<file path="config.mk">
export PLATFORM = asap7
export DESIGN_NAME = uart_rx_dut_flat
export DESIGN_NICKNAME = d
export VERILOG_FILES = /design/src/rtl/uart_pkg.sv /design/src/rtl/uart_rx_dut_if.sv /design/src/rtl/uart_sync2.sv /design/src/rtl/uart_rx_dut.sv /design/src/flat_wrapper.sv
export SDC_FILE = /design/constraint.sdc
export NUM_CORES = 1
export LEC_CHECK = 0
export ABC_AREA = 1
export BUFFER_PORTS_ARGS = -buffer_cell BUFx2_ASAP7_75t_R
export CAP_MARGIN = 20
export CORE_MARGIN = 1.2
export CORE_UTILIZATION = 64
export CORNER = BC
export DETAILED_ROUTE_END_ITERATION = 7
export PLACE_DENSITY = 0.9
export SETUP_SLACK_MARGIN = 10.0
export SLEW_MARGIN = 20
export SYNTH_ARGS = -nofsm -noshare
export SYNTH_HDL_FRONTEND = slang
export SYNTH_SLANG_ARGS = --single-unit
</file>
<file path="constraint.sdc">
# times in ps, capacitances in fF
create_clock -name clk_uart -period 430 [get_ports clk_uart]
set_clock_uncertainty 10 [all_clocks]
set_input_delay 64.5 -clock clk_uart [delete_from_list [all_inputs] [get_ports clk_uart]]
set_output_delay 64.5 -clock clk_uart [all_outputs]
set_load 5 [all_outputs]
</file>
<file path="src/rtl/uart_pkg.sv">
// Shared UART definitions: frame geometry, state encoding common to both link ends, parity helper.
package uart_pkg;

  localparam int DATA_BITS      = 8;
  localparam int OVERSAMPLE_DEF = 16;

  // IDLE..STOP match the transmitter's encoding; BREAK exists only on the receive side.
  typedef enum logic [2:0] {
    ST_IDLE   = 3'b000,
    ST_START  = 3'b001,
    ST_DATA   = 3'b010,
    ST_PARITY = 3'b011,
    ST_STOP   = 3'b100,
    ST_BREAK  = 3'b101
  } uart_state_t;

  function automatic logic even_parity(input logic [DATA_BITS-1:0] d);
    return ^d;
  endfunction

endpackage

</file>
<file path="src/rtl/uart_rx_dut_if.sv">
// Receiver-side link bundle: serial input plus the received-byte result bus.
interface uart_rx_dut_if;
  import uart_pkg::*;

  logic                 rx1;
  logic [DATA_BITS-1:0] data_out;
  logic                 data_valid;
  logic                 parity_err;
  logic                 frame_err;
  logic                 busy;

  modport master (
    input  rx1,
    output data_out, data_valid, parity_err, frame_err, busy
  );

  modport slave (
    output rx1,
    input  data_out, data_valid, parity_err, frame_err, busy
  );

endinterface

</file>
<file path="src/rtl/uart_sync2.sv">
// Two-flop synchronizer for the idle-high serial line; resets to 1 so reset never looks like a start bit.
// Latency 2 cycles, no backpressure.
module uart_sync2 (
  input  logic clk_uart,
  input  logic rst,
  input  logic d,
  output logic q
);

  logic meta;

  always_ff @(posedge clk_uart or posedge rst) begin
    if (rst) begin
      meta <= 1'b1;
      q    <= 1'b1;
    end else begin
      meta <= d;
      q    <= meta;
    end
  end

endmodule

</file>
<file path="src/rtl/uart_rx_dut.sv">
// 8E1 UART receiver: mid-bit sampling, one-cycle data_valid with held byte and error flags.
// Strobe 10.5 bit periods + 2 cycles after the start edge; no backpressure, every completed frame strobes.
module uart_rx_dut
  import uart_pkg::*;
#(
  parameter int OVERSAMPLE = OVERSAMPLE_DEF,
  parameter int CNT_W      = 5
) (
  input  logic          clk_uart,
  input  logic          rst,
  uart_rx_dut_if.master link
);

  localparam int BIT_W = $clog2(DATA_BITS);

  uart_state_t          state, state_nx;
  logic [CNT_W-1:0]     tick_cnt;
  logic [BIT_W-1:0]     bit_cnt;
  logic [DATA_BITS-1:0] shift;
  logic                 par_rx;
  logic                 rx_s;
  logic                 tick_mid, tick_last;
  logic                 sample_bit, sample_par, frame_done;

  logic [DATA_BITS-1:0] data_q;
  logic                 valid_q, perr_q, ferr_q;

  uart_sync2 u_sync (
    .clk_uart (clk_uart),
    .rst      (rst),
    .d        (link.rx1),
    .q        (rx_s)
  );

  assign tick_mid  = (tick_cnt == CNT_W'(OVERSAMPLE/2 - 1));
  assign tick_last = (tick_cnt == CNT_W'(OVERSAMPLE - 1));

  always_ff @(posedge clk_uart or posedge rst) begin
    if (rst) state <= ST_IDLE;
    else     state <= state_nx;
  end

  always_comb begin
    state_nx   = state;
    sample_bit = 1'b0;
    sample_par = 1'b0;
    frame_done = 1'b0;
    case (state)
      ST_IDLE:   if (!rx_s) state_nx = ST_START;
      ST_START:  if (tick_mid) state_nx = rx_s ? ST_IDLE : ST_DATA;
      ST_DATA:   if (tick_last) begin
                   sample_bit = 1'b1;
                   if (bit_cnt == BIT_W'(DATA_BITS - 1)) state_nx = ST_PARITY;
                 end
      ST_PARITY: if (tick_last) begin
                   sample_par = 1'b1;
                   state_nx   = ST_STOP;
                 end
      // Leaving STOP at mid-bit gives half a bit of slack for a back-to-back start edge.
      ST_STOP:   if (tick_last) begin
                   frame_done = 1'b1;
                   state_nx   = rx_s ? ST_IDLE : ST_BREAK;
                 end
      ST_BREAK:  if (rx_s) state_nx = ST_IDLE;
      default:   state_nx = ST_IDLE;
    endcase
  end

  always_ff @(posedge clk_uart or posedge rst) begin
    if (rst) begin
      tick_cnt <= '0;
      bit_cnt  <= '0;
      shift    <= '0;
      par_rx   <= 1'b0;
      data_q   <= '0;
      valid_q  <= 1'b0;
      perr_q   <= 1'b0;
      ferr_q   <= 1'b0;
    end else begin
      valid_q <= frame_done;

      if (state_nx != state || sample_bit)
        tick_cnt <= '0;
      else if (state inside {ST_START, ST_DATA, ST_PARITY, ST_STOP})
        tick_cnt <= tick_cnt + CNT_W'(1);

      if (state == ST_START && state_nx == ST_DATA)
        bit_cnt <= '0;
      else if (sample_bit)
        bit_cnt <= bit_cnt + BIT_W'(1);

      if (sample_bit) shift[bit_cnt] <= rx_s;
      if (sample_par) par_rx <= rx_s;

      if (frame_done) begin
        data_q <= shift;
        perr_q <= (par_rx != even_parity(shift));
        ferr_q <= !rx_s;
      end
    end
  end

  assign link.data_out   = data_q;
  assign link.data_valid = valid_q;
  assign link.parity_err = perr_q;
  assign link.frame_err  = ferr_q;
  assign link.busy       = (state != ST_IDLE);

endmodule

</file>
<file path="src/flat_wrapper.sv">
// flat-port wrapper written by rule: the top's interface ports become plain ports
module uart_rx_dut_flat import uart_pkg::*;
#(
  parameter int OVERSAMPLE = OVERSAMPLE_DEF,
  parameter int CNT_W      = 5
)
  (clk_uart, rst, link_rx1, link_data_out, link_data_valid, link_parity_err, link_frame_err, link_busy);
  uart_rx_dut_if link_i ();
  input  logic clk_uart;
  input  logic rst;
  input wire logic [$bits(link_i.rx1)-1:0] link_rx1;
  output wire logic [$bits(link_i.data_out)-1:0] link_data_out;
  output wire logic [$bits(link_i.data_valid)-1:0] link_data_valid;
  output wire logic [$bits(link_i.parity_err)-1:0] link_parity_err;
  output wire logic [$bits(link_i.frame_err)-1:0] link_frame_err;
  output wire logic [$bits(link_i.busy)-1:0] link_busy;
  assign link_i.rx1 = link_rx1;
  assign link_data_out = link_i.data_out;
  assign link_data_valid = link_i.data_valid;
  assign link_parity_err = link_i.parity_err;
  assign link_frame_err = link_i.frame_err;
  assign link_busy = link_i.busy;
  uart_rx_dut #(.OVERSAMPLE(OVERSAMPLE), .CNT_W(CNT_W)) u_core (.clk_uart(clk_uart), .rst(rst), .link(link_i));
endmodule
</file>
---- Word-level counts from Yosys, hierarchy flattened ----
Cells that the tools add are included.
cells by class
  divide/modulo/power cells ............... 0
  multiply operators ...................... 0
  bitwise logic cells ..................... 0
  reduce and logical (&&, ||, !) cells .... 10
  shift-type cells ........................ 0
  eq/ne operators ......................... 11
  order comparisons ....................... 2
  add/sub/neg operators ................... 2
  mux-type cells .......................... 21
operators by type and width
  kind                                                  number
  2-to-1 mux 3 bit                                      10
  one-hot mux 3 bit (6 select lines)                    1
  2-to-1 mux 5 bit                                      2
  == test 3 x 2 -> 1 bit (second input constant)        3
  == test 3 bit (second input constant)                 3
  bitwise mux 8 bit                                     1
  parity 8 bit                                          1
  adder 5 x 1 -> 5 bit (second input constant)          1
  == test 5 x 3 -> 1 bit (second input constant)        1
  == test 5 x 4 -> 1 bit (second input constant)        1
  2-to-1 mux 1 bit                                      5
  < comparator 3 x 4 -> 1 bit (second input constant)   1
  nonzero test 2 bit                                    2
  nonzero test 4 bit                                    1
  adder 3 x 1 -> 3 bit (second input constant)          1
  demux 1 bit (select 3 bit)                            1
  == test 3 x 1 -> 1 bit (second input constant)        1
  >= comparator 3 x 1 -> 1 bit (second input constant)  1
  logical NOT 3 bit                                     1
  != test 3 bit                                         1
  nonzero test 3 bit                                    1
  logical AND 1 bit                                     2
  2-to-1 mux 2 bit                                      1
  logical NOT 1 bit                                     1
  other kinds (2)                                       2
storage, ports and cells
  bits in writable memories ............... 0
  output and inout port bits .............. 12
  memory bits (read-only) ................. 0
  latch bits .............................. 0
  register bits ........................... 33
  memories ................................ 0

---- Logic depth before layout (Yosys ltp) ----
Gate-level depths: netlist (run 1).
  word-level depth ........................ 7
  gate-level depth with buffers ........... 8

---- Cells and area by module ----
From an unflattened synthesis (run 1), not the netlist that was laid out.
second synthesis, totals
  cells, all modules ...................... 199
  area total of the unflattened synthesis .. 29.204 µm²
modules (own cells, without submodules)
  module       seq. area each (µm²)  cells each  instances  area an instance (µm²)
  uart_rx_dut  11.751                193         1          28.183
  uart_sync2   0.758                 6           1          1.021

---- Least setup slack after synthesis (run 1) ----
No wires, ideal clock.
  kind .................................... register -> register
  start point ............................. reg u_core.tick_cnt[0]
  end point ............................... reg u_core.tick_cnt[0]
  data arrival time ....................... 172.7 ps
  path slack .............................. 231.8 ps
  required time ........................... 404.5 ps
  cell stages (with the launch flop) ...... 9
  clock period less this slack ............ 198.2 ps
  buffers on the path ..................... 0
  path through ............................ DFFASRHQNx1 > NOR2x2 > NAND2x2 > NOR2x2 > NAND2x2 > OAI21x1 > NOR2x2 > OAI21x1 > NOR3x1
on the way
  word-level cells in the longest chain between the ends .. 6
  elaborated cells between the ends (all ways) .. 15
  classes of those cells .................. add/sub: 1; eq/ne: 3; mux: 9; reduce/logical: 2
ends and longest elaborated chain
  element                                                           RTL line                              source
  start, declared                                                   uart_rx_dut.sv:17                     logic [CNT_W-1:0] tick_cnt;
  start signal, assigned                                            uart_rx_dut.sv:85                     tick_cnt <= tick_cnt + CNT_W'(1);
  == test 5 x 4 -> 1 bit or == test 5 x 3 -> 1 bit (tied branches)  uart_rx_dut.sv:36, uart_rx_dut.sv:35
  2-to-1 mux 3 bit, on equally long branches                        n/a
  one-hot mux 3 bit (6 select lines)                                uart_rx_dut.sv:48                     case (state)
  != test 3 bit                                                     uart_rx_dut.sv:82                     if (state_nx != state || sample_bit)
  logical OR 1 bit                                                  uart_rx_dut.sv:82
  2-to-1 mux 5 bit or nonzero test 2 bit (tied branches)            n/a
Parallel ways exist; a longest one is shown, timed or not. The select of a mux whose other input is x is not followed.
A chain may end at the register's enable or synchronous reset.

---- Final worst setup path (run 1) ----
  start point ............................. reg u_core.tick_cnt[0]
  end point ............................... reg u_core.tick_cnt[4]
The elaborated chain is that of the path after synthesis.

==> flow_metrics.tcl, run 1 <==
set metrics [dict create \
    dp.cells 268 \
    vias 1607 \
    antenna_cells 0 \
    synth.avg_cell_area_sq_um 0.1463 \
    holdPathEnd "u_core.u_sync.meta$_DFF_PP1_" \
    use_m3_pct 13.63 \
    relSlewSlack_pct 36.49 \
    ctsHoldBuffers 0 \
    path_max_fanout 21 \
    gp_congestion 0.4927 \
    clk_latency_ps 38 \
    io_buffers 14 \
    fin_crit_sh_pct 57.77 \
    rsz0062_at_grt "false" \
    final.setup.worst_slack_ps 181.6 \
    numCtsBuffers 5 \
    final_cell_mix "DFFASRHQNx1, TIEHIx1, INVx1, NOR2x1, BUFx2" \
    cts.clk_slew.worst_paths_ps 25 \
    startpoint_type "flop" \
    max_stage_delay_ps 55 \
    ff2ff_setup_slack_ps 182 \
    cts.repair.resized 0 \
    yosysTopAreaCellShare_pct 47.25 \
    p_leak_nw 14.61 \
    worst_slew_pin_slew_ps 203.2 \
    drt_iter0_drc 36 \
    grt_usage_pct 6.786 \
    synth.largest_area_cell "DFFASRHQNx1" \
    grt_overflow_total 0 \
    synthDistinctLibCells 26 \
    crit_chain "NOR2x2 -> NAND2x2 -> NOR2x2 -> NAND2x2 -> NOR2x1 -> NOR2x2 -> OAI21x1 -> NOR3x1" \
    wirelength_um 391 \
    cts_tree "built" \
    drt_pass1_iterations 4 \
    hpwl_um 299.7 \
    critPathCaptureType "flop" \
    worst_ep_required_time_ps 444 \
    ant_nets 0 \
    yosys_warnings 1 \
    ys_top_cells_by_area "DFFASRHQNx1, NOR2x1, XOR2x2" \
    regToRegEndpoint "u_core.tick_cnt[4]$_DFFE_PP0P_" \
    fmax_mhz 4026 \
    grt_max_degree 34 \
    setup_viol 0 \
    grt_pass1_wl_um 667 \
    hold_viol 0 \
    p_per_area_nw_per_um2 8833 \
    synth_area_sq_um 26.48 \
    dpl_worst_slack_ps 187.8 \
    drive_gt1_share_pct 21.74 \
    use_m4_pct 2.169 \
    critPathKind "flop to flop" \
    reg2regPathDepth 8 \
    grt_pass1_vias 1489 \
    instances_no_fill 276 \
    rows 23 \
    synth-seq-cells 33 \
    cpMostUsedCell "NOR2x2" \
    worstHoldStart "link_rx1" \
    syn2layout_area_growth_pct 15.42 \
    cts.sinks 33 \
    use_m2_pct 15.27 \
    io_pins 15 \
    r2r_start "u_core.tick_cnt[0]$_DFFE_PP0P_" \
    routed_via_density 5.822 \
    fin_util_pct 77.23 \
    worstPathArrival_ps 262 \
    slew_violations 0 \
    die_width_um 8.832 \
    status "finished clean" \
    root_buffer "BUFx2" \
    clk_path_buf_depth 2 \
    fin_crit_ps 248.4 \
    start_util_pct 66.91 \
    ys_seq_area_share_pct 47.25 \
    syn_inst 181 \
    maxCapViolCount 0 \
    hold_depth 1 \
    hold_path_class "primary input to flop" \
    tns_ps 0 \
    dieArea_sq_um 78.00 \
    grt_most_used_layer "M2" \
    nets 232 \
    die_y_um 8.832 \
    cts_setup_buffers 0 \
    h-tree-depth 2 \
    crit_slowest_cell "DFFASRHQNx1" \
    core_area_sq_um 39.57 \
    irDropWorstVdd_mv 4.009 \
    post_drt_wl_per_cell_um 1.417 \
    remaining_drc_errors 0 \
]
-- power by group --
group	switching [W]	internal, W	total [W]
sequential	0.0000103	0.0000831	0.0000934
clock	0.0000415	0.0000289	0.0000704
combinational	0.0000651	0.0000410	0.000106
-- routing by layer --
layer,part of all wire (%),routed length (um),vias to the layer above
M1,-,-,622
M2,38,148,882
M3,51,198,89
M4,9.0,35,14
M5,2.3,9,0
M6,0,0,0
M7,0,0,-
-- through the flow --
stage / power (W) / instance area, sq um / hold slack [ps]
3_3_place_gp: 0.0001996 / 29.86 / 21.50
3_5_place_dp: 0.0002013 / 29.86 / 22.88
6_report: 0.0002699 / 30.56 / 12.28
5_1_grt: 0.0002790 / 30.56 / 9.194
4_1_cts: 0.0002706 / 30.56 / 11.64
2_1_floorplan: 0.0001901 / 27.88 / 20.83
-- worst max-delay path by stage --
| stage | startpoint | end | slack (ps) | cells past startpoint |
|---|---|---|---|---|
| floorplan | u_core.tick_cnt[0]$_DFFE_PP0P_ | u_core.tick_cnt[0]$_DFFE_PP0P_ | 232 | 8 |
| global placement | u_core.tick_cnt[0]$_DFFE_PP0P_ | u_core.tick_cnt[0]$_DFFE_PP0P_ | 192 | 8 |
| detailed placement | u_core.tick_cnt[0]$_DFFE_PP0P_ | u_core.tick_cnt[0]$_DFFE_PP0P_ | 188 | 8 |
| CTS | u_core.tick_cnt[0]$_DFFE_PP0P_ | u_core.tick_cnt[4]$_DFFE_PP0P_ | 183 | 8 |
| global route | u_core.tick_cnt[0]$_DFFE_PP0P_ | u_core.tick_cnt[2]$_DFFE_PP0P_ | 174 | 8 |
| finish | u_core.tick_cnt[0]$_DFFE_PP0P_ | u_core.tick_cnt[4]$_DFFE_PP0P_ | 182 | 8 |
-- flip-flops by register name, summed over array words and instances (netlist names), 3 cells and up --
signal / count
u_core.state: 3
u_core.tick_cnt: 5
u_core.link.data_out: 8
u_core.bit_cnt: 3
u_core.shift: 8
-- logic make-up (layout without fill, tap and decap cells) --
logic type      Yosys count  after routing  synth area share (%)
compound gates           30             30                 11.84
xor+xnor                 13             13                 7.874
buf+inv                  35             52                 6.498
flops                    33             33                 47.25
other cells               1             33                0.1652
simple gates             69             69                 26.38
-- synthesized netlist by cell type --
library cell,instances
OR2x2,2
AO21x1,14
AND4x1,1
OR3x1,1
XNOR2x2,3
NAND2x2,4
TIEHIx1,1
INVx2,2
AOI21x1,1
AND2x2,2
NOR2x2,3
BUFx3,1
INVx1,28
XOR2x2,10
DFFASRHQNx1,33
BUFx2,4
AND3x1,9
OA21x2,1
AOI211x1,1
OR4x1,1
OAI21x1,12
NOR3x1,5
NOR2x1,22
NAND3x1,2
OA211x2,1
NAND2x1,17
-- critical path: cells and delay by family (launching register included) --
kind / cells / cell delay, ps
and+or+nand+nor: 7 / 142
AOI/OAI and AO/OA: 1 / 24
DFF: 1 / 55
-- cell type report --
class                      count  area (sq um)
clock inverter                 2        0.1604
tie                           33         1.443
clock buffer                   6        0.5395
tap                           46         1.341
inverter                      30         1.341
sequential                    33         12.51
multi-input combinational    112         12.20
timing repair buffer          14         1.021
fill                         188         9.010
(Power assumes the default switching activity.)
==> run 2: changes to the inputs <==
Settings changed: ABC_AREA 1 to 0, CORE_UTILIZATION 64 to 54, PLACE_DENSITY 0.9 to 0.81.
Clock period 430 ps to 218 ps, I/O delays scaled along.
==> run 2 against run 1 <==
Against the previous run: combinational power grew to 3.0 times the previous value; count of clock-buffer cells in the layout rose by 2; first-iteration DRC count shrank 25%; routed wire length rose by 5.9%.
==> flow_metrics.tcl, run 2 <==
set metrics [dict create \
    numCtsBuffers 5 \
    status "finished clean" \
    setup_viol 0 \
    crit_chain "OR4x2 -> OR4x1 -> OR3x1 -> OR3x1 -> AOI21x1" \
    syn2layout_area_growth_pct 21.76 \
    relSlewSlack_pct 74.82 \
    grt_overflow_total 0 \
    fin_crit_ps 207.9 \
    die_width_um 9.409 \
    io_pins 15 \
    synthSimpleGateAreaFrac_pct 22.20 \
    fmax_mhz 4811 \
    remaining_drc_errors 0 \
    synth.largest_area_cell "DFFASRHQNx1" \
    synthDistinctLibCells 32 \
    dpl_worst_slack_ps 14.97 \
    post_drt_wl_per_cell_um 1.413 \
    m2_length_um 155 \
    yosys_warnings 1 \
    critPathCaptureType "flop" \
    instances_no_fill 293 \
    fin_crit_sh_pct 95.35 \
    critPathKind "flop to flop" \
    cpMostUsedCell "OR3x1" \
    p_int_w 0.0004739 \
    grt_pass1_vias 1526 \
    dieArea_sq_um 88.53 \
    cts.clk_slew.worst_paths_ps 22 \
    hpwl_um 314.4 \
    power_frac_comb_pct 43.4 \
    grt_max_degree 34 \
    drive_gt1_share_pct 36.21 \
    rsz0062_at_grt "true" \
    worstPathArrival_ps 221 \
    synth-seq-cells 33 \
    power_frac_seq_pct 32.4 \
    dr_wl_m4_um 36 \
    ff2ff_setup_slack_ps 10 \
    grt_pass1_wl_um 684 \
    nets 245 \
    wl_m3_um 214 \
    wirelength_um 414 \
    dp.cells 277 \
    ys.flop_type "DFFASRHQNx1" \
    die_y_um 9.409 \
    synth_comb_area_leader "simple AND/OR/NAND/NOR gates" \
    irDropWorstVdd_mv 4.651 \
    ys_seq_area_share_pct 47.14 \
    hold_path_class "primary input to asynchronous set/reset pin" \
    ant_nets 0 \
    p_sw_share_pct 35.16 \
    regToRegEndpoint "u_core.shift[5]$_DFFE_PP0P_" \
    p_leak_nw 17.79 \
    critPathTopFamily "simple AND/OR/NAND/NOR gates" \
    final_cell_mix "DFFASRHQNx1, TIEHIx1, BUFx2, INVx1, NAND2x1" \
    path_max_fanout 5 \
    start_util_pct 56.44 \
    h-tree-depth 2 \
    worst-path-buf-inv 0 \
    synthAdderAreaFrac_pct 0 \
    drt_pass1_iterations 4 \
    reg2regPathDepth 5 \
    final.setup.worst_slack_ps 10.15 \
    max_stage_delay_ps 46 \
    io_buffers 14 \
    p_sw_w 0.0002570 \
    cts.sinks 33 \
    synth_compound_area_share_pct 15.33 \
    clkPwrFrac_pct 24.1 \
    yosysTopAreaCellShare_pct 47.14 \
    gp_congestion 0.5309 \
    p_per_area_nw_per_um2 22620 \
    ys_async_sr_fraction_pct 100.0 \
    yosys-top-cells-count "DFFASRHQNx1, INVx1, NAND2x1" \
    rows 25 \
    r2r_start "u_core.tick_cnt[1]$_DFFE_PP0P_" \
    startpoint_type "flop" \
    synth_area_sq_um 26.54 \
    drt_iter0_drc 27 \
    ys_top_cells_by_area "DFFASRHQNx1, XNOR2x2, NAND2x1" \
    root_buffer "BUFx2" \
    routed_via_density 5.956 \
    tns_ps 0 \
    clk_latency_ps 37 \
    worst_ep_required_time_ps 231 \
    syn_inst 176 \
    crit_slowest_cell "DFFASRHQNx1" \
    cts_tree "built" \
    vias 1745 \
    synthXorXnorAreaFrac_pct 7.857 \
    synthMostInstantiatedCell "DFFASRHQNx1" \
    clk_path_buf_depth 2 \
    hold_viol 0 \
    core_area_sq_um 47.02 \
    fillCellCount 230 \
    synth.avg_cell_area_sq_um 0.1508 \
    slew_violations 0 \
    grt_usage_pct 6.024 \
    worst_slew_pin_slew_ps 80.57 \
    antenna_cells 0 \
    maxCapViolCount 0 \
]
run 2: layout make-up:
cell class                 instances  area [sq um]  area share, %
clock buffer                       8        0.9477          2.933
inverter                          23         1.123          3.475
multi-input combinational        112         12.04          37.27
tap                               50         1.458          4.513
timing repair inverter             3        0.2479         0.7671
tie                               33         1.443          4.468
sequential                        33         12.51          38.72
timing repair buffer              31         2.537          7.852
run 2: worst max-delay path by stage:
stage	startpoint	to	slack, ps	depth (start not counted)
6_report	u_core.tick_cnt[1]$_DFFE_PP0P_	u_core.shift[5]$_DFFE_PP0P_	10	5
5_1_grt	u_core.tick_cnt[3]$_DFFE_PP0P_	u_core.shift[3]$_DFFE_PP0P_	7	5
4_1_cts	u_core.tick_cnt[1]$_DFFE_PP0P_	u_core.shift[3]$_DFFE_PP0P_	11	5
3_5_place_dp	u_core.tick_cnt[3]$_DFFE_PP0P_	u_core.shift[5]$_DFFE_PP0P_	15	5
3_3_place_gp	u_core.tick_cnt[1]$_DFFE_PP0P_	u_core.shift[3]$_DFFE_PP0P_	16	5
2_1_floorplan	u_core.tick_cnt[2]$_DFFE_PP0P_	u_core.link.data_out[0]$_DFFE_PP0P_	-1	6
run 2: logic make-up after synthesis:
group / count (synthesis)
buffers and inverters: 30
XOR/XNOR: 13
flip-flops: 33
AO/OA/AOI/OAI: 36
AND/OR/NAND/NOR: 63
other: 1
run 2: power by group through the flow:
stage / Clock, W / Combinational [W] / Sequential, W
after floorplan: 0 / 0.000261 / 0.000243
after global placement: 0 / 0.000315 / 0.000241
after detailed placement: 0 / 0.000315 / 0.000242
after CTS: 0.000177 / 0.000316 / 0.000237
after global routing: 0.000184 / 0.000333 / 0.000239
final: 0.000176 / 0.000317 / 0.000237
run 2: tightest hold or removal path, stage by stage:
cell and delay, ps:
BUFx2 10, INVx1 5, BUFx3 30
run 2: per-layer routing:
layer | share of wire, % | vias to the layer above | global-route usage, %
M5 | 1.7 | 0 | 1.590
M2 | 37 | 951 | 14.01
M4 | 8.7 | 10 | 2.222
M7 | 0 | - | 0
M3 | 52 | 96 | 11.56
M1 | - | 688 | -
M6 | 0 | 0 | 0
run 2: stage by stage:
step	power, W	cell area (sq um)	utilization (%)	hold slack (ps)
6_report	0.0007309	32.31	68.71	6.253
5_1_grt	0.0007559	32.31	68.71	5.552
3_3_place_gp	0.0005559	30.65	65.18	21.07
4_1_cts	0.0007307	31.74	67.50	6.892
2_1_floorplan	0.0005038	28.01	-	12.73
3_5_place_dp	0.0005568	30.65	65.18	21.31
run 2: timing repair:
| action | in CTS | in global routing |
|---|---|---|
| endpoints found under the hold margin | 1 | 0 |
| setup buffers | 0 | 3 |
| hold buffers | 2 | 0 |
| setup endpoints to repair | 0 | 11 |
| resized for setup | 0 | 1 |
==> run 3: changes to the inputs <==
Settings changed: CELL_PAD_IN_SITES_DETAIL_PLACEMENT from default to 2, CELL_PAD_IN_SITES_GLOBAL_PLACEMENT from default to 2, CORE_UTILIZATION 54 to 37, PLACE_DENSITY 0.81 to 0.8.
==> run 3 against run 2 <==
Against the previous run: global-route usage fell by 0.36 points; first-iteration DRC count rose by 100%; count of clock-buffer cells in the layout is the same; combinational power grew 3%; setup slack gained 0.53 ps; critical endpoint is now u_core.shift[3]$_DFFE_PP0P_.
==> flow_metrics.tcl, run 3 (synthesis gave the netlist of run 2 again) <==
set metrics [dict create \
    fin_crit_ps 207.3 \
    use_m2_pct 13.30 \
    root_buffer "BUFx2" \
    max_stage_delay_ps 46 \
    ff2ff_setup_slack_ps 11 \
    status "finished clean" \
    multi_input_area_sq_um 12.06 \
    crit_slowest_cell "DFFASRHQNx1" \
    fin_util_pct 47.41 \
    startpoint_type "flop" \
    p_leak_nw 17.35 \
    power_frac_comb_pct 44.0 \
    grt_max_degree 22 \
    p_per_area_nw_per_um2 22990 \
    rows 30 \
    critPathKind "flop to flop" \
    cts.sinks 33 \
    syn2layout_area_growth_pct 21.92 \
    io_buffers 14 \
    rsz0062_at_grt "true" \
    hold_viol 0 \
    worstHoldStart "link_rx1" \
    io_pins 15 \
    die_y_um 10.87 \
    p_sw_share_pct 36.17 \
    irDropWorstVdd_mv 4.273 \
    clk_latency_ps 38 \
    hold_depth 3 \
    p_sw_w 0.0002690 \
    numCtsBuffers 5 \
    gp_congestion 0.5496 \
    worstPathArrival_ps 222 \
    routed_via_density 5.910 \
    vias 1773 \
    power_frac_seq_pct 31.6 \
    core_area_sq_um 68.23 \
    register_area_sq_um 12.51 \
    use_m4_pct 1.563 \
    fillCellCount 443 \
    drive_gt1_share_pct 35.83 \
    grt_most_used_layer "M2" \
    fin_crit_sh_pct 95.10 \
    setup_viol 0 \
    final_cell_mix "DFFASRHQNx1, TIEHIx1, BUFx2, INVx1, NAND2x1" \
    instances_no_fill 300 \
    fmax_mhz 4823 \
    grt_pass1_wl_um 873 \
    h-tree-depth 2 \
    relSlewSlack_pct 72.39 \
    cpMostUsedCell "OR3x1" \
    p_int_w 0.0004748 \
    cts.clk_slew.worst_paths_ps 23 \
    drt_iter0_drc 54 \
    drt_pass1_iterations 4 \
    hold_path_class "primary input to flop" \
    hpwl_um 397.6 \
    dieArea_sq_um 118.1 \
    start_util_pct 38.89 \
    cts_tree "built" \
    grt_overflow_total 0 \
    die_width_um 10.87 \
    ant_nets 0 \
    post_drt_wl_per_cell_um 1.750 \
    reg2regPathDepth 5 \
    maxCapViolCount 0 \
    crit_chain "OR4x2 -> OR4x1 -> OR3x1 -> OR3x1 -> AOI21x1" \
    dp.cells 287 \
    grt_pass1_vias 1748 \
    critPathCaptureType "flop" \
    nets 242 \
    worst_ep_required_time_ps 232 \
    path_max_fanout 5 \
    slew_violations 0 \
    antenna_cells 0 \
    remaining_drc_errors 0 \
    clkPwrFrac_pct 24.4 \
    grt_usage_pct 5.666 \
    wirelength_um 525 \
    use_m3_pct 11.11 \
    clk_path_buf_depth 2 \
    holdPathEnd "u_core.u_sync.meta$_DFF_PP1_" \
    regToRegEndpoint "u_core.shift[3]$_DFFE_PP0P_" \
    r2r_start "u_core.tick_cnt[1]$_DFFE_PP0P_" \
    worst_slew_pin_slew_ps 88.36 \
]
-- run 3: changes by cell type in the layout (fill, tap and decap cells not counted), sizes merged --
cell	delta
INV	-2
BUF	-1
-- run 3: power groups by stage --
stage,clock [W],combinational [W],sequential [W]
2_1_floorplan,0,0.000261,0.000243
3_3_place_gp,0,0.000322,0.000240
3_5_place_dp,0,0.000325,0.000241
4_1_cts,0.000184,0.000327,0.000236
5_1_grt,0.000192,0.000341,0.000238
6_report,0.000181,0.000327,0.000235
-- run 3: layer usage --
layer,up-vias,wire (um)
M3,47,264
M2,1035,228
M4,9,22
M5,0,9
M7,-,0
M1,682,-
M6,0,0
-- run 3: worst max-delay path by stage --
stage / start / end / slack (ps) / depth (start not counted)
floorplan: u_core.tick_cnt[2]$_DFFE_PP0P_ / u_core.link.data_out[0]$_DFFE_PP0P_ / -1 / 6
finish: u_core.tick_cnt[1]$_DFFE_PP0P_ / u_core.shift[3]$_DFFE_PP0P_ / 11 / 5
global placement: u_core.tick_cnt[1]$_DFFE_PP0P_ / u_core.shift[3]$_DFFE_PP0P_ / 12 / 5
global route: u_core.tick_cnt[1]$_DFFE_PP0P_ / u_core.shift[3]$_DFFE_PP0P_ / 6 / 5
CTS: u_core.tick_cnt[1]$_DFFE_PP0P_ / u_core.shift[3]$_DFFE_PP0P_ / 11 / 5
detailed placement: u_core.tick_cnt[1]$_DFFE_PP0P_ / u_core.shift[3]$_DFFE_PP0P_ / 13 / 5
-- run 3: critical path: cells and delay by family (launching register included) --
kind               cells  cell delay [ps]
and+or+nand+nor        4              128
DFF                    1               46
AOI/OAI and AO/OA      1                9
-- run 3: layout make-up --
class / count / area share, %
Clock buffer: 8 / 2.929
Inverter: 23 / 3.470
Multi-Input combinational cell: 112 / 37.27
Sequential cell: 33 / 38.67
Tap cell: 60 / 5.408
Tie cell: 33 / 4.461
Timing Repair Buffer: 30 / 7.526
Timing Repair inverter: 1 / 0.2704
-- run 3: repair_timing --
item	in CTS	in global routing
endpoints found under the hold margin	4	0
setup endpoints to repair	1	11
resized for setup	0	1
hold buffers	3	0
gates cloned	0	1
setup buffers	0	1
pin swaps	1	1
-- run 3: metrics by stage --
stage / total power [W] / area (sq um) / setup TNS (ps) / setup slack, ps / hold WS (ps)
global route: 0.0007718 / 32.35 / 0 / 5.713 / 3.270
floorplan: 0.0005038 / 28.01 / -12.73 / -1.414 / 12.73
detailed placement: 0.0005657 / 31.00 / 0 / 12.74 / 21.51
global placement: 0.0005620 / 31.00 / 0 / 11.97 / 21.66
CTS: 0.0007472 / 32.16 / 0 / 11.02 / 4.165
finish: 0.0007439 / 32.35 / 0 / 10.68 / 5.249
